### src/rtl/multicycle_alu_if.sv
// multicycle_alu_if: start/busy/done request and result bus between control FSM and multicycle_alu
interface multicycle_alu_if #(
    parameter int WIDTH        = 32,
    parameter int ALUSEL_WIDTH = 3
);
    logic                    start;
    logic [ALUSEL_WIDTH-1:0] ALUSel;
    logic [WIDTH-1:0]        op_a;
    logic [WIDTH-1:0]        op_b;
    logic                    busy;
    logic                    done;
    logic [WIDTH-1:0]        result;
    logic                    zero;
    modport master (output start, ALUSel, op_a, op_b, input busy, done, result, zero);
    modport slave  (input start, ALUSel, op_a, op_b, output busy, done, result, zero);
endinterface

### src/rtl/multicycle_alu.sv
// multicycle_alu: single-cycle arithmetic/logic ops plus a 1-bit-per-cycle iterative shifter
module multicycle_alu #(
    parameter int WIDTH        = 32,
    parameter int ALUSEL_WIDTH = 3,
    parameter int SHAMT_WIDTH  = 5
) (
    input logic             clk,
    input logic             rst,
    multicycle_alu_if.slave bus
);
    localparam logic [ALUSEL_WIDTH-1:0] ADD = ALUSEL_WIDTH'(0);
    localparam logic [ALUSEL_WIDTH-1:0] SUB = ALUSEL_WIDTH'(1);
    localparam logic [ALUSEL_WIDTH-1:0] SLL = ALUSEL_WIDTH'(2);
    localparam logic [ALUSEL_WIDTH-1:0] XOR = ALUSEL_WIDTH'(3);
    localparam logic [ALUSEL_WIDTH-1:0] SRL = ALUSEL_WIDTH'(4);
    localparam logic [ALUSEL_WIDTH-1:0] SRA = ALUSEL_WIDTH'(5);
    localparam logic [ALUSEL_WIDTH-1:0] OR  = ALUSEL_WIDTH'(6);
    localparam logic [ALUSEL_WIDTH-1:0] AND = ALUSEL_WIDTH'(7);

    typedef enum logic {IDLE, SHIFT} state_t;

    state_t                  r_state, w_state_n;
    logic [WIDTH-1:0]        r_work, w_work_n, r_result, w_result_n, w_alu, w_shifted;
    logic [SHAMT_WIDTH-1:0]  r_cnt, w_cnt_n, w_shamt;
    logic [ALUSEL_WIDTH-1:0] r_op, w_op_n;
    logic                    r_zero, w_zero_n, r_done, w_done_n, w_is_shift;

    assign w_shamt    = bus.op_b[SHAMT_WIDTH-1:0];
    assign w_is_shift = bus.ALUSel inside {SLL, SRL, SRA};
    assign w_shifted  = r_op == SLL ? {r_work[WIDTH-2:0], 1'b0}
                      : r_op == SRA ? {r_work[WIDTH-1], r_work[WIDTH-1:1]}
                      :               {1'b0, r_work[WIDTH-1:1]};

    // Shift ops only reach this path with shamt=0, so they pass op_a through
    always_comb begin
        case (bus.ALUSel)
            ADD:     w_alu = bus.op_a + bus.op_b;
            SUB:     w_alu = bus.op_a + ~bus.op_b + WIDTH'(1);
            XOR:     w_alu = bus.op_a ^ bus.op_b;
            OR:      w_alu = bus.op_a | bus.op_b;
            AND:     w_alu = bus.op_a & bus.op_b;
            default: w_alu = bus.op_a;
        endcase
    end

    always_comb begin
        w_state_n  = r_state;
        w_work_n   = r_work;
        w_cnt_n    = r_cnt;
        w_op_n     = r_op;
        w_result_n = r_result;
        w_zero_n   = r_zero;
        w_done_n   = 1'b0;
        if (r_state == IDLE) begin
            if (bus.start && w_is_shift && w_shamt != '0) begin
                w_state_n = SHIFT;
                w_work_n  = bus.op_a;
                w_cnt_n   = w_shamt;
                w_op_n    = bus.ALUSel;
            end else if (bus.start) begin
                w_result_n = w_alu;
                w_zero_n   = w_alu == '0;
                w_done_n   = 1'b1;
            end
        end else begin
            w_work_n = w_shifted;
            w_cnt_n  = r_cnt - SHAMT_WIDTH'(1);
            if (r_cnt == SHAMT_WIDTH'(1)) begin
                w_state_n  = IDLE;
                w_result_n = w_shifted;
                w_zero_n   = w_shifted == '0;
                w_done_n   = 1'b1;
            end
        end
    end

    always_ff @(posedge clk or posedge rst) begin
        if (rst) begin
            r_state  <= IDLE;
            r_work   <= '0;
            r_cnt    <= '0;
            r_op     <= '0;
            r_result <= '0;
            r_zero   <= 1'b1;
            r_done   <= 1'b0;
        end else begin
            r_state  <= w_state_n;
            r_work   <= w_work_n;
            r_cnt    <= w_cnt_n;
            r_op     <= w_op_n;
            r_result <= w_result_n;
            r_zero   <= w_zero_n;
            r_done   <= w_done_n;
        end
    end

    assign bus.busy   = r_state == SHIFT;
    assign bus.done   = r_done;
    assign bus.result = r_result;
    assign bus.zero   = r_zero;
endmodule

### src/flat_wrapper.sv
// flat-port wrapper written by rule: the top's interface ports become plain ports
module multicycle_alu_flat 
#(
    parameter int WIDTH        = 32,
    parameter int ALUSEL_WIDTH = 3,
    parameter int SHAMT_WIDTH  = 5
)
  (clk, rst, bus_start, bus_ALUSel, bus_op_a, bus_op_b, bus_busy, bus_done, bus_result, bus_zero);
  multicycle_alu_if #(.WIDTH(WIDTH), .ALUSEL_WIDTH(ALUSEL_WIDTH)) bus_i ();
  input logic clk;
  input logic rst;
  input wire logic [$bits(bus_i.start)-1:0] bus_start;
  input wire logic [$bits(bus_i.ALUSel)-1:0] bus_ALUSel;
  input wire logic [$bits(bus_i.op_a)-1:0] bus_op_a;
  input wire logic [$bits(bus_i.op_b)-1:0] bus_op_b;
  output wire logic [$bits(bus_i.busy)-1:0] bus_busy;
  output wire logic [$bits(bus_i.done)-1:0] bus_done;
  output wire logic [$bits(bus_i.result)-1:0] bus_result;
  output wire logic [$bits(bus_i.zero)-1:0] bus_zero;
  assign bus_i.start = bus_start;
  assign bus_i.ALUSel = bus_ALUSel;
  assign bus_i.op_a = bus_op_a;
  assign bus_i.op_b = bus_op_b;
  assign bus_busy = bus_i.busy;
  assign bus_done = bus_i.done;
  assign bus_result = bus_i.result;
  assign bus_zero = bus_i.zero;
  multicycle_alu #(.WIDTH(WIDTH), .ALUSEL_WIDTH(ALUSEL_WIDTH), .SHAMT_WIDTH(SHAMT_WIDTH)) u_core (.clk(clk), .rst(rst), .bus(bus_i));
endmodule
### config.mk
export PLATFORM = ihp-sg13g2
export DESIGN_NAME = multicycle_alu_flat
export DESIGN_NICKNAME = d
export VERILOG_FILES = /design/src/rtl/multicycle_alu_if.sv /design/src/rtl/multicycle_alu.sv /design/src/flat_wrapper.sv
export SDC_FILE = /design/constraint.sdc
export NUM_CORES = 1
export LEC_CHECK = 0
export BUFFER_PORTS_ARGS = -buffer_cell sg13g2_buf_2
export CAP_MARGIN = 10
export CORE_ASPECT_RATIO = 0.6
export CORE_MARGIN = 30
export CORE_UTILIZATION = 60
export CTS_BUF_LIST = sg13g2_buf_4
export CTS_CLUSTER_SIZE = 8
export DETAILED_ROUTE_END_ITERATION = 12
export PLACE_DENSITY = 0.8
export SLEW_MARGIN = 20
export SYNTH_ARGS = -nofsm -noshare
export SYNTH_HDL_FRONTEND = slang
export SYNTH_SLANG_ARGS = --single-unit
### constraint.sdc
create_clock -name clk -period 4.8 [get_ports clk]
set_clock_uncertainty 0.2 [all_clocks]
set_input_delay 0.96 -clock clk [delete_from_list [all_inputs] [get_ports clk]]
set_output_delay 0.96 -clock clk [all_outputs]
set_load 0.05 [all_outputs]
==> flow_summary.yaml, run 1 <==
run_status:
  outcome: "finished with violations"
  violations: "max-fanout violations"
critical_path:
  crit_required_ns: 4.76
  cp_slowest_cell: "nand4_1"
  regToRegStartpoint: "u_core.bus.busy$_DFF_PP0_"
  cp_num_buf_inv: 2
  crit_path_start: "bus_op_a[8]"
  path_cells: "buf_2 > buf_1 > nor2b_1 > o21ai_1 > or3_1 > a21oi_1 > o21ai_1 > nand4_1 > a221oi_1 > nor3_1 > o21ai_1 > a21oi_2 > nor4_2 > nand4_1 > or4_1 > or4_1 > nor4_2 > a21oi_1"
  critPathLaunchType: "input pin"
  rrSetupSlack_ns: 2.61
  crit_fanout: 7
  path_delay_family: "simple AND/OR/NAND/NOR gates"
  cpMostUsedCell: "o21ai_1"
  arrival_ns: 4.34
  critPathKind: "in2reg"
  cp_slowest_stage_delay_ns: 0.51
  cp-end-kind: "flip-flop"
placement:
  postPlaceCellArea_um2: 19100
  placedCellCount: 1761
  dpl.hpwl_um: 42700
  io_buffer_count: 104
  gp_congestion: 0.542
timing:
  worstMarginPinSlew_ns: 0.566
  fin_crit_sh_pct: 91.3
  setup_tns_ns: 0
  fin_hold_ws_ns: 0.0947
  final-hold-violation-count: 0
  finalSetupViolations: 0
  grt_setup_unrepaired: "no"
  min_period_ns: 4.38
  drv_fanout: 1
  drv_slew: 0
  fmax_mhz: 228
  slew_headroom_pct: 77.4
synthesis:
  netlist.area_leader.share_pct: 19.5
  synthesis.nets: 1755
  ys.flop_type: "dfrbpq_1"
  avgSynthCellArea_um2: 11.2
  synth_cell_types: 37
  yosysWarningCount: 1
  netlist_area_um2: 18800
  synth.area.top_cells: "dfrbpq_1, o21ai_1, nand2_1"
  syn_inst: 1685
  yosysSeqAreaShare_pct: 19.5
  synth.largest_area_cell: "dfrbpq_1"
  ys_ff_latch: 75
global_routing:
  grt_pass1_vias: 11900
  antenna_found_initial: 0
  grt_use_total_pct: 11.5
  grt_max_degree: 17
  grt.overflow.total: 0
  grt_pass1_wl_um: 79600
floorplan:
  chipHeight_um: 197
  io_pins: 105
  num_rows: 36
  dieArea_um2: 56900
  initial_core_util_pct: 60.7
  die_w_um: 289
  coreArea_um2: 31000
  n_tap_cell: 0
clocking:
  cts_tree: "built"
  cts.reportedPaths.clkPinSlew_ns: 0.05
  post_cts.repair.setup_buffers: 0
  post_cts_resized: 0
  insertion_delay_ns: 0.28
  htree_levels: 4
  cts-hold-fix-buffers: 0
  cts_sinks: 75
  clk_path_buf_depth: 2
  cts_root_buffer: "buf_4"
  cts_made_buffers: 17
power_and_ir_drop:
  peakVddDrop_mv: 4.69
  pwr_density_cell_nw_per_um2: 170
  power.static_leakage_nw: 797
drt:
  via_per_inst: 7.13
  ant_nets: 0
  totalWireLength_um: 51900
  firstDrtPassIters: 5
  wl_per_cell_um: 29.1
  vias: 12700
  drc: 0
  drtIter0Drc: 956
cells_and_area:
  fin_util_pct: 62.5
  diodes: 0
  final_cell_mix: "o21ai_1, nand2_1, nor2_1, buf_1, a21oi_1"
  fillCellCount: 1815
  final_cell_area_um2: 19400
  multiInputGateArea_um2: 12700
  seqCellArea_um2: 3670
  layout_commonest_cell: "o21ai_1"
  syn2layout_area_growth_pct: 2.98
  drive_above_1_share_pct: 7.74
  layout.nets: 1850
  fin_cells: 1783
flow_run:
  maxCapViolations: 0
hold_path:
  min_path_type: "reg2reg"
  min_from: "u_core.bus.result[18]$_DFFE_PP0P_"
-- worst paths after layout --
| kind | to | cells after the start |
|---|---|---|
| max | u_core.bus.zero$_DFFE_PP1P_ | 18 |
| min | u_core.bus.result[18]$_DFFE_PP0P_ | 2 |
| max reg2reg | u_core.bus.result[26]$_DFFE_PP0P_ | 10 |
| min reg2reg | u_core.bus.result[18]$_DFFE_PP0P_ | 2 |
| max in group asynchronous | u_core.bus.result[28]$_DFFE_PP0P_ | 6 |
| min in group asynchronous | u_core.bus.result[1]$_DFFE_PP0P_ | 2 |
-- registers in the layout (all words and copies together) (netlist names) --
| name | cells |
|---|---|
| u_core.bus.done | 1 |
| u_core.bus.busy | 1 |
| u_core.r_cnt | 5 |
| u_core.r_work | 32 |
| u_core.bus.result | 32 |
| u_core.r_op | 3 |
| u_core.bus.zero | 1 |
-- layout make-up --
| cell class | count | area share (%) |
|---|---|---|
| Clock buffer | 17 | 1.27 |
| Clock inverter | 5 | 0.140 |
| Inverter | 89 | 2.54 |
| Multi-Input combinational cell | 1319 | 65.7 |
| Sequential cell | 75 | 19.0 |
| Timing Repair Buffer | 278 | 11.4 |
-- logic make-up (layout without fill, tap and decap cells) --
logic type | after synthesis | in the layout | synth area share, %
xor+xnor | 28 | 28 | 2.16
compound gates | 504 | 504 | 26.9
flops | 75 | 75 | 19.5
mux | 47 | 47 | 4.53
simple gates | 740 | 740 | 34.0
buf+inv | 291 | 389 | 12.8
-- Yosys cell counts (4+ instances only) --
cell / number
nand2_1: 187
or2_1: 19
a22oi_1: 41
dfrbpq_1: 75
or4_1: 9
inv_1: 85
xor2_1: 4
and3_1: 9
nand3_1: 79
a21oi_1: 134
buf_8: 9
nor2b_1: 24
a221oi_1: 45
nor4_1: 28
nand2b_1: 56
nor2_1: 179
nor4_2: 4
buf_1: 125
nand4_1: 32
mux2_1: 47
o21ai_1: 236
inv_2: 4
and2_1: 31
buf_4: 27
a21o_1: 45
or3_1: 13
nor3_1: 53
buf_2: 40
xnor2_1: 24
nand3b_1: 8
-- power by group --
| group | total, mW | internal, mW | switching, mW |
|---|---|---|---|
| logic | 1.59 | 0.543 | 1.05 |
| registers | 1.42 | 1.26 | 0.159 |
| clock network | 0.286 | 0.132 | 0.153 |
| total | 3.30 | 1.93 | 1.36 |
-- worst min-delay path: stages (launching register included) --
cell and delay (ns):
dfrbpq_1 0.18, nand2_1 0.04, o21ai_1 0.04
-- routing by layer --
| layer | up-vias | GRT usage [%] | wire, um |
|---|---|---|---|
| Metal5 | - | 0.0357 | 334 |
| Metal2 | 5851 | 26.4 | 23300 |
| Metal3 | 749 | 19.8 | 24400 |
| Metal4 | 40 | 0.376 | 3900 |
| Metal1 | 6069 | - | - |
-- stage by stage --
step	power [mW]	worst slack [ns]
2_1_floorplan	2.54	1.09
3_3_place_gp	2.95	0.406
3_5_place_dp	2.99	0.230
4_1_cts	3.28	0.526
5_1_grt	3.50	0.264
6_report	3.30	0.420
Power figures use the tool's default switching activity.
==> run 2: changes to the inputs <==
--- a/config.mk
+++ b/config.mk
@@ -9,11 +9,11 @@
 export CAP_MARGIN = 10
 export CORE_ASPECT_RATIO = 0.6
 export CORE_MARGIN = 30
-export CORE_UTILIZATION = 60
+export CORE_UTILIZATION = 58
 export CTS_BUF_LIST = sg13g2_buf_4
 export CTS_CLUSTER_SIZE = 8
 export DETAILED_ROUTE_END_ITERATION = 12
-export PLACE_DENSITY = 0.8
+export PLACE_DENSITY = 0.81
 export SLEW_MARGIN = 20
 export SYNTH_ARGS = -nofsm -noshare
 export SYNTH_HDL_FRONTEND = slang
==> constraint.sdc (replaced) <==
create_clock -name clk -period 3.8 [get_ports clk]
set_clock_uncertainty 0.2 [all_clocks]
set_input_delay 0.76 -clock clk [delete_from_list [all_inputs] [get_ports clk]]
set_output_delay 0.76 -clock clk [all_outputs]
set_load 0.05 [all_outputs]
==> run 2 against run 1 <==
Effect of this change:
- first-iteration DRC count grew 22%
- the flow now finishes without violations
- sequential cell count unchanged
- die area is 2.6% higher
- sequential power up 27%
- combinational power rose by 30%
- total power grew 30%
==> flow_summary.yaml, run 2 (synthesis gave the netlist of run 1 again) <==
run_status:
  outcome: "finished clean"
clocking:
  cts.reportedPaths.clkPinSlew_ns: 0.04
  clk_path_buf_depth: 3
  cts_made_buffers: 25
  cts_root_buffer: "buf_4"
  htree_levels: 4
  cts_tree: "built"
  insertion_delay_ns: 0.32
  cts_sinks: 75
floorplan:
  dieArea_um2: 58400
  chipHeight_um: 200
  initial_core_util_pct: 59.5
  coreArea_um2: 31600
  n_tap_cell: 0
  io_pins: 105
  die_w_um: 293
  num_rows: 36
critical_path:
  cp_num_buf_inv: 4
  arrival_ns: 3.66
  cp-end-kind: "flip-flop"
  cpMostUsedCell: "a221oi_1"
  path_delay_family: "compound AO/OA/AOI/OAI gates"
  rrSetupSlack_ns: 1.81
  crit_required_ns: 3.79
  cp_slowest_stage_delay_ns: 0.25
  crit_fanout: 4
  critPathKind: "in2reg"
  cp_slowest_cell: "a221oi_1"
  path_cells: "buf_2 > nand3_1 > a221oi_1 > buf_8 > o21ai_1 > a221oi_1 > o21ai_1 > buf_1 > a221oi_1 > nor3_1 > mux2_1 > nand4_1 > a221oi_1 > buf_2 > nand4_1 > or4_1 > or4_1 > or4_1 > nor4_2 > a21oi_1"
  critPathLaunchType: "input pin"
power_and_ir_drop:
  power.static_leakage_nw: 779
  peakVddDrop_mv: 10.6
  pwr_density_cell_nw_per_um2: 210
global_routing:
  grt_max_degree: 9
  grt_use_total_pct: 11.4
  antenna_found_initial: 0
  grt_pass1_wl_um: 80400
  grt_pass1_vias: 12200
  grt.overflow.total: 0
placement:
  dpl.hpwl_um: 43900
  gp_congestion: 0.533
  place_ws_ns: -0.137
  io_buffer_count: 104
  postPlaceCellArea_um2: 20100
timing:
  final-hold-violation-count: 0
  setup_slack_ns: 0.133
  min_period_ns: 3.67
  drv_fanout: 0
  slew_headroom_pct: 82.0
  worstMarginPinSlew_ns: 0.450
  fin_crit_sh_pct: 96.5
  drv_slew: 0
  fmax_mhz: 273
  finalSetupViolations: 0
drt:
  drc: 0
  ant_nets: 0
  via_per_inst: 6.89
  vias: 13200
  firstDrtPassIters: 5
  drtIter0Drc: 1162
  wl_per_cell_um: 27.6
  totalWireLength_um: 52800
cells_and_area:
  diodes: 0
  layout.nets: 1979
  seqCellArea_um2: 3670
  final_cell_area_um2: 20500
  final_cell_mix: "buf_1, o21ai_1, nand2_1, nor2_1, a21oi_1"
  multiInputGateArea_um2: 12700
  fillCellCount: 1816
  layout_commonest_cell: "buf_1"
  syn2layout_area_growth_pct: 8.69
  drive_above_1_share_pct: 8.47
flow_run:
  maxCapViolations: 0
hold_path:
  min_path_type: "reg2reg"
[run 2: changes by cell type in the layout (fill, tap and decap cells not counted), sizes merged]
cell,previous run,this run
buf,295,424
[run 2: area by class of cell]
| class | instances | area share [%] |
|---|---|---|
| clock inverters | 5 | 0.133 |
| clock buffers | 25 | 1.77 |
| inverters | 89 | 2.40 |
| repair buffers | 399 | 15.5 |
| multi-input cells | 1319 | 62.3 |
| flip-flops and latches | 75 | 18.0 |
[run 2: what timing repair did]
item | CTS | global route
setup buffers | 0 | 1
hold buffers | 0 | 0
endpoints found under the setup margin | 0 | 1
resized for setup | 0 | 0
[run 2: tightest hold or removal path: stages, from the launching register on]
cell and delay, ns:
dfrbpq_1 0.18, nand2_1 0.04, o21ai_1 0.04
[run 2: power by group]
group          internal, mW  switching, mW  total, mW
combinational         0.726           1.33       2.06
clock                 0.244          0.200      0.445
sequential             1.59          0.207       1.80
[run 2: layer usage]
layer   vias up  GRT usage [%]  wire, um
Metal1     6332              -         -
Metal2     5977           26.0     23200
Metal3      834           19.6     24800
Metal4       25          0.496      4550
Metal5        -         0.0823       271
[run 2: per-stage QoR]
stage	TNS (ns)	power [mW]	cells	hold WS, ns	utilization, %
4_1_cts	0	4.27	1911	0.0946	64.7
6_report	0	4.30	1912	0.0963	64.7
2_1_floorplan	0	3.21	1685	0.0785	-
3_5_place_dp	-0.257	3.83	1881	0.0785	63.4
3_3_place_gp	-0.0846	3.75	1881	0.0730	63.4
5_1_grt	-0.00940	4.56	1912	0.113	64.7
[run 2: final timing paths]
kind / startpoint / end / cells past startpoint
hold reg to reg: u_core.bus.result[18]$_DFFE_PP0P_ / u_core.bus.result[18]$_DFFE_PP0P_ / 2
hold / removal: u_core.bus.result[18]$_DFFE_PP0P_ / u_core.bus.result[18]$_DFFE_PP0P_ / 2
min in group asynchronous: rst / u_core.r_work[30]$_DFFE_PP0P_ / 3
max in group asynchronous: rst / u_core.r_work[13]$_DFFE_PP0P_ / 5
setup reg to reg: u_core.bus.busy$_DFF_PP0_ / u_core.bus.zero$_DFFE_PP1P_ / 10
setup / recovery: bus_op_a[1] / u_core.bus.zero$_DFFE_PP1P_ / 20
==> run 3: changes to the inputs <==
--- a/config.mk
+++ b/config.mk
@@ -14,6 +14,7 @@
 export CTS_CLUSTER_SIZE = 8
 export DETAILED_ROUTE_END_ITERATION = 12
 export PLACE_DENSITY = 0.81
+export REMOVE_ABC_BUFFERS = 1
 export SLEW_MARGIN = 20
 export SYNTH_ARGS = -nofsm -noshare
 export SYNTH_HDL_FRONTEND = slang
==> run 3 against run 2 <==
Effect of this change:
- the flow now finishes with violations (max-fanout violations)
- critical path type unchanged
- clock power shrank 17%
- combinational power barely moved
- die area stayed put
- first-iteration DRC count down 0.95%
- sequential share of layout area about the same
- register-to-register slack worse by 0.14 ns
- fmax is 1.7% lower
- utilization grew 0.14 points
==> flow_summary.yaml, run 3 (synthesis gave the netlist of run 1 again) <==
run_status:
  outcome: "finished with violations"
  violations: "max-fanout violations"
critical_path:
  critPathLaunchType: "input pin"
  arrival_ns: 3.72
  path_delay_family: "simple AND/OR/NAND/NOR gates"
  rrSetupSlack_ns: 1.67
  cp_slowest_cell: "nor4_1"
  critPathKind: "in2reg"
  cpMostUsedCell: "or4_1"
  regToRegStartpoint: "u_core.bus.busy$_DFF_PP0_"
  path_cells: "buf_2 > buf_1 > nor2b_2 > a221oi_1 > nand4_1 > buf_4 > a21oi_1 > o21ai_1 > nand4_1 > buf_4 > nand2_1 > o21ai_1 > mux2_1 > nor4_1 > nand3b_1 > or4_1 > or4_1 > or4_1 > nor4_2 > a21oi_1"
  crit_required_ns: 3.79
  r2r_end: "u_core.bus.zero$_DFFE_PP1P_"
  cp-end-kind: "flip-flop"
  reg2reg_depth: 10
  cp_num_buf_inv: 4
  crit_fanout: 8
  cp_slowest_stage_delay_ns: 0.39
hold_path:
  min_from: "u_core.bus.result[2]$_DFFE_PP0P_"
  holdPathStages: 2
  holdPathEnd: "u_core.bus.result[2]$_DFFE_PP0P_"
  min_path_type: "reg2reg"
placement:
  dpl.hpwl_um: 44800
  postPlaceCellArea_um2: 20200
  place_ws_ns: -0.251
  gp_congestion: 0.563
  io_buffer_count: 104
drt:
  ant_nets: 0
  drc: 0
  drtIter0Drc: 1151
  firstDrtPassIters: 5
  wl_per_cell_um: 28.3
  totalWireLength_um: 54500
  via_per_inst: 7.00
  vias: 13500
cells_and_area:
  layout.nets: 1990
  multiInputGateArea_um2: 12800
  fillCellCount: 1781
  drive_above_1_share_pct: 8.32
  final_cell_mix: "buf_1, o21ai_1, nand2_1, nor2_1, a21oi_1"
  seqCellArea_um2: 3670
  layout_commonest_cell: "buf_1"
  final_cell_area_um2: 20500
  diodes: 0
  syn2layout_area_growth_pct: 8.92
clocking:
  cts.reportedPaths.clkPinSlew_ns: 0.05
  cts_sinks: 75
  htree_levels: 4
  clk_path_buf_depth: 2
  insertion_delay_ns: 0.31
  cts_tree: "built"
  cts_root_buffer: "buf_4"
  cts-hold-fix-buffers: 0
  cts_made_buffers: 17
timing:
  fmax_mhz: 268
  worstMarginPinSlew_ns: 0.585
  setup_slack_ns: 0.0716
  final-hold-violation-count: 0
  drv_slew: 0
  drv_fanout: 1
  finalSetupViolations: 0
  min_period_ns: 3.73
  slew_headroom_pct: 76.7
  fin_crit_sh_pct: 98.1
floorplan:
  num_rows: 36
  n_tap_cell: 0
  die_w_um: 293
  dieArea_um2: 58400
  initial_core_util_pct: 59.5
  io_pins: 105
  coreArea_um2: 31600
  chipHeight_um: 200
global_routing:
  grt_use_total_pct: 11.9
  grt_pass1_wl_um: 82800
  grt_pass1_vias: 12500
  grt_max_degree: 17
  grt.overflow.total: 0
  antenna_found_initial: 0
power_and_ir_drop:
  pwr_density_cell_nw_per_um2: 207
  peakVddDrop_mv: 7.25
  power.static_leakage_nw: 781
  finalPower_mw: 4.25
flow_run:
  maxCapViolations: 0
-- run 3: cell count changes in the layout (fill, tap and decap cells not counted), sizes merged --
cell / before / now
buf: 424 / 435
-- run 3: cell type report --
type | instances | share of cell area, %
Clock inverter | 5 | 0.133
Multi-Input combinational cell | 1319 | 62.2
Inverter | 89 | 2.40
Timing Repair Buffer | 418 | 16.1
Sequential cell | 75 | 17.9
Clock buffer | 17 | 1.20
-- run 3: worst max-delay path by stage --
stage	depth (start not counted)	slack [ns]	start	endpoint
3_3_place_gp	20	-0.17	bus_op_a[0]	u_core.bus.zero$_DFFE_PP1P_
2_1_floorplan	10	-0.80	bus_ALUSel[1]	u_core.bus.result[30]$_DFFE_PP0P_
6_report	20	0.07	bus_op_a[0]	u_core.bus.zero$_DFFE_PP1P_
4_1_cts	20	0.09	bus_op_a[0]	u_core.bus.zero$_DFFE_PP1P_
5_1_grt	23	-0.001	bus_op_a[0]	u_core.bus.zero$_DFFE_PP1P_
3_5_place_dp	20	-0.25	bus_op_a[0]	u_core.bus.zero$_DFFE_PP1P_
-- run 3: repair_timing --
| item | 4_1_cts | 5_1_grt |
|---|---|---|
| gates resized for setup | 0 | 3 |
| setup buffers | 0 | 3 |
| endpoints found under the setup margin | 0 | 2 |
-- run 3: layer usage --
metal,vias up,GRT usage [%],wire (um),part of all wire [%]
Metal1,6341,-,-,-
Metal3,982,21.8,26800,49
Metal2,6035,25.4,22000,40
Metal4,109,0.304,4780,8.8
Metal5,-,0.300,892,1.6
-- run 3: report_power, final --
part	internal (mW)	switching, mW
Sequential	1.59	0.201
Combinational	0.728	1.36
Clock	0.167	0.202
Total	2.49	1.76
-- run 3: worst reg2reg max path, stage by stage, from the launching register on --
cell and delay (ns):
dfrbpq_1 0.25, a21oi_1 0.17, nand4_1 0.18, nor3_1 0.14
nand4_1 0.15, buf_2 0.11, or4_1 0.22, or4_1 0.17
or4_1 0.21, nor4_2 0.14, a21oi_1 0.08
-- run 3: per-stage QoR --
stage | cells | setup TNS (ns) | hold slack [ns] | utilization, %
2_1_floorplan | 1483 | -24.46 | 0.0785 | -
3_3_place_gp | 1898 | -0.182 | 0.0781 | 63.8
3_5_place_dp | 1898 | -0.502 | 0.0840 | 63.8
4_1_cts | 1920 | 0 | 0.0976 | 64.7
5_1_grt | 1923 | -0.00124 | 0.114 | 64.8
6_report | 1923 | 0 | 0.0908 | 64.8
